**src/rtl/mips_defs.sv**
```systemverilog
// mips_defs: shared MIPS opcode, funct, ALU-control and control-FSM state encodings
package mips_defs;
  localparam logic [5:0] OP6_RTYPE = 6'b000000;
  localparam logic [5:0] OP6_LW    = 6'b100011;
  localparam logic [5:0] OP6_SW    = 6'b101011;
  localparam logic [5:0] OP6_BEQ   = 6'b000100;
  localparam logic [5:0] OP6_ADDI  = 6'b001000;
  localparam logic [5:0] OP6_J     = 6'b000010;
  localparam logic [5:0] FUNCT6_ADD  = 6'b100000;
  localparam logic [5:0] FUNCT6_SUB  = 6'b100010;
  localparam logic [5:0] FUNCT6_AND  = 6'b100100;
  localparam logic [5:0] FUNCT6_OR   = 6'b100101;
  localparam logic [5:0] FUNCT6_SLT  = 6'b101010;
  localparam logic [5:0] FUNCT6_NONE = 6'b111111;
  localparam logic [1:0] ALU_ADD_ALT = 2'b00;
  localparam logic [1:0] ALU_SUB_ALT = 2'b01;
  typedef enum logic [3:0] {
    S_FETCH  = 4'd0,
    S_DECODE = 4'd1,
    S_MEMADR = 4'd2,
    S_MEMRD  = 4'd3,
    S_MEMWB  = 4'd4,
    S_MEMWR  = 4'd5,
    S_RTEXEC = 4'd6,
    S_ALUWB  = 4'd7,
    S_BEQEX  = 4'd8,
    S_ADDIEX = 4'd9,
    S_ADDIWB = 4'd10,
    S_JUMP   = 4'd11
  } state_t;
endpackage

```
**src/rtl/mc_ctrl_fsm.sv**
```systemverilog
// mc_ctrl_fsm: multicycle MIPS control FSM driving datapath selects, write enables and ALU control.
// Inputs: clk_i, rst_i (async, active high), op_i6/funct_i6 from IR, zero_i from ALU, mem_ready_i handshake.
// Outputs: datapath enables/selects, alu_funct_o6/alu_alt_o2 to the ALU, sticky illegal_o, debug state_o4.
module mc_ctrl_fsm
  import mips_defs::*;
(
  input  logic       clk_i,
  input  logic       rst_i,
  input  logic [5:0] op_i6,
  input  logic [5:0] funct_i6,
  input  logic       zero_i,
  input  logic       mem_ready_i,
  output logic       pc_en_o,
  output logic       ir_wr_o,
  output logic       i_or_d_o,
  output logic       mem_wr_o,
  output logic       reg_dst_o,
  output logic       mem_to_reg_o,
  output logic       reg_wr_o,
  output logic       alu_src_a_o,
  output logic [1:0] alu_src_b_o2,
  output logic [1:0] pc_src_o2,
  output logic [5:0] alu_funct_o6,
  output logic [1:0] alu_alt_o2,
  output logic       illegal_o,
  output logic [3:0] state_o4
);
  state_t state, next;
  logic   bad_op;
  assign bad_op = !(op_i6 inside {OP6_LW, OP6_SW, OP6_RTYPE, OP6_BEQ, OP6_ADDI, OP6_J});
  assign state_o4 = state;
  always_ff @(posedge clk_i or posedge rst_i) begin
    if (rst_i) begin
      state     <= S_FETCH;
      illegal_o <= 1'b0;
    end else begin
      state <= next;
      if (state == S_DECODE && bad_op) illegal_o <= 1'b1;
    end
  end
  always_comb begin
    next = S_FETCH;
    case (state)
      S_FETCH:  next = mem_ready_i ? S_DECODE : S_FETCH;
      S_DECODE: case (op_i6)
        OP6_LW, OP6_SW: next = S_MEMADR;
        OP6_RTYPE:      next = S_RTEXEC;
        OP6_BEQ:        next = S_BEQEX;
        OP6_ADDI:       next = S_ADDIEX;
        OP6_J:          next = S_JUMP;
        default:        next = S_FETCH;
      endcase
      S_MEMADR: next = (op_i6 == OP6_LW) ? S_MEMRD : S_MEMWR;
      S_MEMRD:  next = mem_ready_i ? S_MEMWB : S_MEMRD;
      S_MEMWR:  next = mem_ready_i ? S_FETCH : S_MEMWR;
      S_RTEXEC: next = S_ALUWB;
      S_ADDIEX: next = S_ADDIWB;
      default:  next = S_FETCH;
    endcase
  end
  always_comb begin
    pc_en_o      = 1'b0;
    ir_wr_o      = 1'b0;
    i_or_d_o     = 1'b0;
    mem_wr_o     = 1'b0;
    reg_dst_o    = 1'b0;
    mem_to_reg_o = 1'b0;
    reg_wr_o     = 1'b0;
    alu_src_a_o  = 1'b0;
    alu_src_b_o2 = 2'b00;
    pc_src_o2    = 2'b00;
    alu_funct_o6 = FUNCT6_NONE;
    alu_alt_o2   = ALU_ADD_ALT;
    case (state)
      S_FETCH: begin
        alu_src_b_o2 = 2'b01;
        ir_wr_o      = mem_ready_i;
        pc_en_o      = mem_ready_i;
      end
      S_DECODE: alu_src_b_o2 = 2'b11;
      S_MEMADR: begin
        alu_src_a_o  = 1'b1;
        alu_src_b_o2 = 2'b10;
      end
      S_MEMRD: i_or_d_o = 1'b1;
      S_MEMWB: begin
        mem_to_reg_o = 1'b1;
        reg_wr_o     = 1'b1;
      end
      S_MEMWR: begin
        i_or_d_o = 1'b1;
        mem_wr_o = 1'b1;
      end
      S_RTEXEC: begin
        alu_src_a_o  = 1'b1;
        alu_funct_o6 = funct_i6;
      end
      S_ALUWB: begin
        reg_dst_o = 1'b1;
        reg_wr_o  = 1'b1;
      end
      S_BEQEX: begin
        alu_src_a_o = 1'b1;
        alu_alt_o2  = ALU_SUB_ALT;
        pc_src_o2   = 2'b01;
        pc_en_o     = zero_i;
      end
      S_ADDIEX: begin
        alu_src_a_o  = 1'b1;
        alu_src_b_o2 = 2'b10;
      end
      S_ADDIWB: reg_wr_o = 1'b1;
      S_JUMP: begin
        pc_src_o2 = 2'b10;
        pc_en_o   = 1'b1;
      end
      default: ;
    endcase
    // reset must silence every write enable even though FETCH would follow mem_ready_i
    if (rst_i) begin
      pc_en_o  = 1'b0;
      ir_wr_o  = 1'b0;
      mem_wr_o = 1'b0;
      reg_wr_o = 1'b0;
    end
  end
endmodule

```
**config.mk**
```make
export PLATFORM = asap7
export DESIGN_NAME = mc_ctrl_fsm
export DESIGN_NICKNAME = d
export VERILOG_FILES = /design/src/rtl/mips_defs.sv /design/src/rtl/mc_ctrl_fsm.sv
export SDC_FILE = /design/constraint.sdc
export NUM_CORES = 1
export LEC_CHECK = 0
export BUFFER_PORTS_ARGS = -buffer_cell BUFx2_ASAP7_75t_R
export CAP_MARGIN = 40
export CELL_PAD_IN_SITES_DETAIL_PLACEMENT = 0
export CELL_PAD_IN_SITES_GLOBAL_PLACEMENT = 1
export CORE_MARGIN = 1
export CORE_UTILIZATION = 33
export CORNER = WC
export CTS_CLUSTER_DIAMETER = 5
export DETAILED_ROUTE_END_ITERATION = 16
export HOLD_SLACK_MARGIN = 3.0
export PLACE_DENSITY_LB_ADDON = 0.1
export SYNTH_ARGS = -nofsm -noshare
export SYNTH_HDL_FRONTEND = slang
export SYNTH_SLANG_ARGS = --single-unit
```
**constraint.sdc**
```tcl
# times in ps, capacitances in fF
create_clock -name clk_i -period 460 [get_ports clk_i]
set_clock_uncertainty 10 [all_clocks]
set_input_delay 23 -clock clk_i [delete_from_list [all_inputs] [get_ports clk_i]]
set_output_delay 23 -clock clk_i [all_outputs]
set_load 1 [all_outputs]
```
; Yosys cells after proc, flatten, opt, wreduce, memory -nomap -nowiden
; Cells that the tools add are included.
[op_classes]
n_eq_ne = 16
muxes = 22
reduce_logical = 10
[ops]
columns = op, n
row1 = case mux 4 bit (7 select lines), 1
row2 = case mux 4 bit (5 select lines), 1
row3 = "== test 4 x 3 -> 1 bit, second input constant", 4
row4 = "== test 4 bit, second input constant", 4
row5 = 2-to-1 mux 1 bit, 13
row6 = "== test 6 bit, second input constant", 2
row7 = 2-to-1 mux 3 bit, 3
row8 = "== test 4 x 2 -> 1 bit, second input constant", 2
row9 = "== test 6 x 2 -> 1 bit, second input constant", 1
row10 = "== test 6 x 3 -> 1 bit, second input constant", 1
row11 = "== test 6 x 4 -> 1 bit, second input constant", 1
row12 = logical NOT 6 bit, 1
row13 = 2-to-1 mux 6 bit, 1
row14 = case mux 2 bit (3 select lines), 1
row15 = nonzero test 6 bit, 1
row16 = OR reduction 2 bit, 3
row17 = "== test 4 x 1 -> 1 bit, second input constant", 1
row18 = logical NOT 4 bit, 1
row19 = case mux 2 bit (2 select lines), 1
row20 = OR reduction 4 bit, 1
row21 = case mux 1 bit (3 select lines), 1
row22 = OR reduction 3 bit, 1
row23 = logical AND 1 bit, 1
row24 = logical NOT 1 bit, 1
[word_totals]
regBits = 5
inputBits = 16
word_cells = 50

; Depth between registers and ports, before layout
[logic_depth]
ltp_word = 4
mapped_depth = 6
depth_no_buf = 5

; Worst setup path after synthesis
; Ideal clock, no wire load.
[synth_timing]
path_type = flip-flop to flip-flop
start = reg state[2], in the netlist state_o4[2]
end = reg state[2], in the netlist state_o4[2]
setup_time_ps = 33.0
t_arrival_ps = 315.3
path_slack_ps = 101.7
path_stages_with_launch = 7
period_less_slack_ps = 358.3
path_cell_list = DFFASRHQNx1 BUFx12f NAND2x2 OR5x1 OR3x1 INVx1 OR3x2
[synth_between]
elab_chain_cells = 2
word_cells_on_any_way = 8
[synth_lines]
columns = item, line_no
row1 = "start, declared", mc_ctrl_fsm.sv:28  ; state_t state, next;
row2 = "start signal, assigned", mc_ctrl_fsm.sv:37  ; state <= next;
row3 = "== test 4 bit, or another cell as far along", mc_ctrl_fsm.sv:43  ; case (state)
row4 = case mux 4 bit (7 select lines) (*), mc_ctrl_fsm.sv:43
row5 = named net next[2], mc_ctrl_fsm.sv:28
; Mark *: on every way through the listed nets, which the timed path passes. The rest lies on a longest branch.
; A chain may end at the register's enable or synchronous reset.

; Worst setup path in the final report
[layout_timing]
start = reg state[2], in the netlist state_o4[2]
end = out reg_wr_o
[layout_between]
elab_chain_cells = 4
word_cells_on_any_way = 6
[layout_lines]
columns = item, line_no
row1 = == test 4 bit / == test 4 x 3 -> 1 bit (equally long branches), mc_ctrl_fsm.sv:74  ; case (state)
row2 = OR reduction 3 bit (no source line) (*), n/a
row3 = 2-to-1 mux 1 bit (*), mc_ctrl_fsm.sv:74
row4 = 2-to-1 mux 1 bit (*), mc_ctrl_fsm.sv:120  ; if (rst_i) begin
row5 = "end, declared", mc_ctrl_fsm.sv:19  ; output logic reg_wr_o,
; Mark *: on every way between the ends. The rest lies on a longest branch, timed or not.

==> results.md <==
- Yosys top cell by area: DFFASRHQNx1
- Power Density: 5940 mW/mm²
- Final setup vio count: 0
- Largest net degree at the start of global routing: 14
- Residual DRC: 0
- Diode count: 0
- FMAX: 2260 MHz
- Run status: finished, final reports clean
- CTS tree: done
- Worst Setup End Kind: output pin
- Arr. time, crit path: 409 ps
- Maxcap violations: 0
- Slew Limit Fails: 0
- CP startpoint kind: register
- Worst VDD drop: 2450 µV
- Total track usage: 5.79%
- Dpl cells: 175
- Cts repair resizes: 0
- RePlAce Congestion: 0.533
- Vias per Instance: 5.55
- Mapped Cells: 96
- Relative slew slack: 64.7%
- CP bufs+invs: 2
- Die width: 7.53 µm
- Syn avg cell area: 0.105 µm²
- Hold Crit Class: primary input to asynchronous set/reset pin
- Max incr delay on CP: 123 ps
- Synth top area share: 18.8%
- Setup CP Type: register to output pin
- Setup TNS: 0 ps
- Setup WS post-layout: 17.9 ps
- Worst-margin pin slew: 113 ps
- Post-synthesis sequential area ratio: 18.8%
- Clock transition at path regs: 19 ps
- Share of power burned in registers: 18.5%
- H-tree Lvls: 1
- Yosys warns: 1
- Final hold viol count: 0
- Clk network pwr share: 12.8%
- Antenna-violating nets left: 0
- Routed wire length: 263 µm
- NumNets Final: 159
- Crit share post-route: 96.1%
- Place WS: 71.1 ps
- Unrepaired setup endpoints after global routing: false
- Row count: 20
- I/O Buffers: 39
- Drt wl/cell: 1.45 µm
- Crit path max-delay family: flip-flops
- Logic pwr share: 68.6%
- Io pins: 41
- Initial cell density of the core: 34.3%
- Yosys cell types: 32
- Number of detailed-route iterations in the first pass: 2
- Vias: 1,010
- Share of layout cells above drive strength 1: 55.6%
- Clock Path Buffers: 2
- Syn Std Cell Area: 10.1 µm²
- Die height: 7.53 µm
- Synthesis-to-layout area growth: 40.8%
- Psw: 0.0360 mW
- 1st-iter DRT viols: 7
- Global-route wire length before repair: 439 µm
- Post-DP HPWL: 215 µm
- Core area: 29.5 µm²
- Crit-path cells: BUFx2, AND3x1, AO21x1, AO21x1, AND2x2, BUFx2
- Slowest-stage cell, CP: DFFASRHQNx1
- Fin cells: 182
- Die area: 56.7 µm²
- Worst skew pair latency: 52 ps
- Top post-synthesis cells by area: DFFASRHQNx1 (19%), AO21x1 (10%), AND3x1 (7.8%)
- Maximum fanout along the worst path: 13
- Tmin final: 442 ps
- Pleak: 187 nW
- Num CTS Buffers: 3
- Vias in the first global route: 978
- Worst path required time: 427 ps
- Sw frac: 42.6%
- #FFs+latches synth: 5
- CTS Sinks: 5
- CTS root buf: BUFx2
- GRT overflow: 0
- Pint: 0.0483 mW
## kinds of logic after synthesis
| logic type | after synthesis | synth area share (%) |
|---|---|---|
| and+or+nand+nor | 43 | 39.4 |
| AOI/OAI and AO/OA | 22 | 22.7 |
| buffers and inverters | 22 | 15.4 |
| DFF | 5 | 18.8 |
| other | 2 | 0.866 |
| xor gates and xnor gates | 1 | 1.59 |
| adders and majority gates | 1 | 1.30 |
## tightest hold or removal path: cells and delay by family
kind | cells | cell delay [ps]
buffers and inverters | 3 | 91
## per-stage QoR
| stage | hold WS [ps] | util [%] | cell area (µm²) | total power, mW |
|---|---|---|---|---|
| 2_1_floorplan | 8.27 | - | 10.3 | 0.0630 |
| 3_3_place_gp | 43.7 | 46.6 | 13.7 | 0.0743 |
| 3_5_place_dp | 43.4 | 46.6 | 13.7 | 0.0739 |
| 4_1_cts | 8.28 | 47.8 | 14.1 | 0.0848 |
| 5_1_grt | 11.1 | 48.3 | 14.2 | 0.0888 |
| 6_report | 6.81 | 48.3 | 14.2 | 0.0846 |
## flip-flops by register name, indices dropped and copies added, names as in the netlist
signal / count
illegal_o: 1
state_o4: 4
## path summary, 6_finish.rpt
check	start	endpoint	slack (ps)	cells after the start
min in group clk_i	op_i6[1]	state_o4[0]	20	3
max in group asynchronous	rst_i	state_o4[2]	405	3
setup / recovery	state_o4[2]	reg_wr_o	18	6
hold / removal	rst_i	state_o4[1]	7	3
setup reg to reg	state_o4[1]	state_o4[2]	75	5
hold reg to reg	illegal_o	illegal_o	96	2
## power groups by stage
| stage | combinational (mW) | sequential [mW] | clock [mW] |
|---|---|---|---|
| 2_1_floorplan | 0.0495 | 0.0135 | 0 |
| 3_3_place_gp | 0.0585 | 0.0159 | 0 |
| 3_5_place_dp | 0.0580 | 0.0159 | 0 |
| 4_1_cts | 0.0582 | 0.0158 | 0.0109 |
| 5_1_grt | 0.0614 | 0.0159 | 0.0115 |
| 6_report | 0.0581 | 0.0157 | 0.0109 |
## timing repair
| action | 4_1_cts | 5_1_grt |
|---|---|---|
| setup buffers | 0 | 2 |
| endpoints found under the hold margin | 5 | 0 |
| hold buffers | 1 | 0 |
| endpoints found under the setup margin | 0 | 6 |
## cell type report
type                    instances  area (µm²)
repair buffers                 46        3.35
multi-input cells              67        6.56
fillers                       195        15.2
well taps                      40        1.17
tie cells                       6       0.262
clock buffers                   4       0.292
flip-flops and latches          5        1.90
inverters                      14       0.700
## cells in the mapped netlist
master	n
OR5x1	1
NAND2x2	1
AND3x1	9
OA211x2	4
INVx2	2
AND5x1	1
AND2x2	7
BUFx4f	1
AND2x4	1
NAND2x1	4
INVx1	10
MAJx2	1
XNOR2x2	1
AOI21x1	1
BUFx5	1
INVx3	2
AND4x1	1
AO21x1	12
TIELOx1	1
BUFx2	5
DFFASRHQNx1	5
OR4x1	1
OR2x2	8
OR3x1	8
TIEHIx1	1
AO32x1	1
OAI22x1	1
OA21x2	1
AOI211x1	1
OR3x2	1
BUFx12f	1
OAI21x1	1
## layout by cell type (no fill, tap or decap), drive strengths merged, types with 4 or more instances in the layout
| cell | netlist | routed |
|---|---|---|
| AND3 | 9 | 9 |
| OR3 | 9 | 9 |
| AO21 | 12 | 12 |
| TIEHI | 1 | 5 |
| OR2 | 8 | 8 |
| DFFASRHQN | 5 | 5 |
| INV | 14 | 14 |
| OA211 | 4 | 4 |
| NAND2 | 5 | 5 |
| BUF | 8 | 50 |
| AND2 | 8 | 8 |
## routing by layer
layer  GRT usage (%)  up-vias  wire length [µm]
M1                 -      408                 -
M2              11.1      522                93
M3              11.7       60               123
M4              3.31       20                32
M5              2.20        0                14
M6                 0        0                 0
M7                 0        -                 0
No activity file was read; power rests on OpenSTA's default activity.
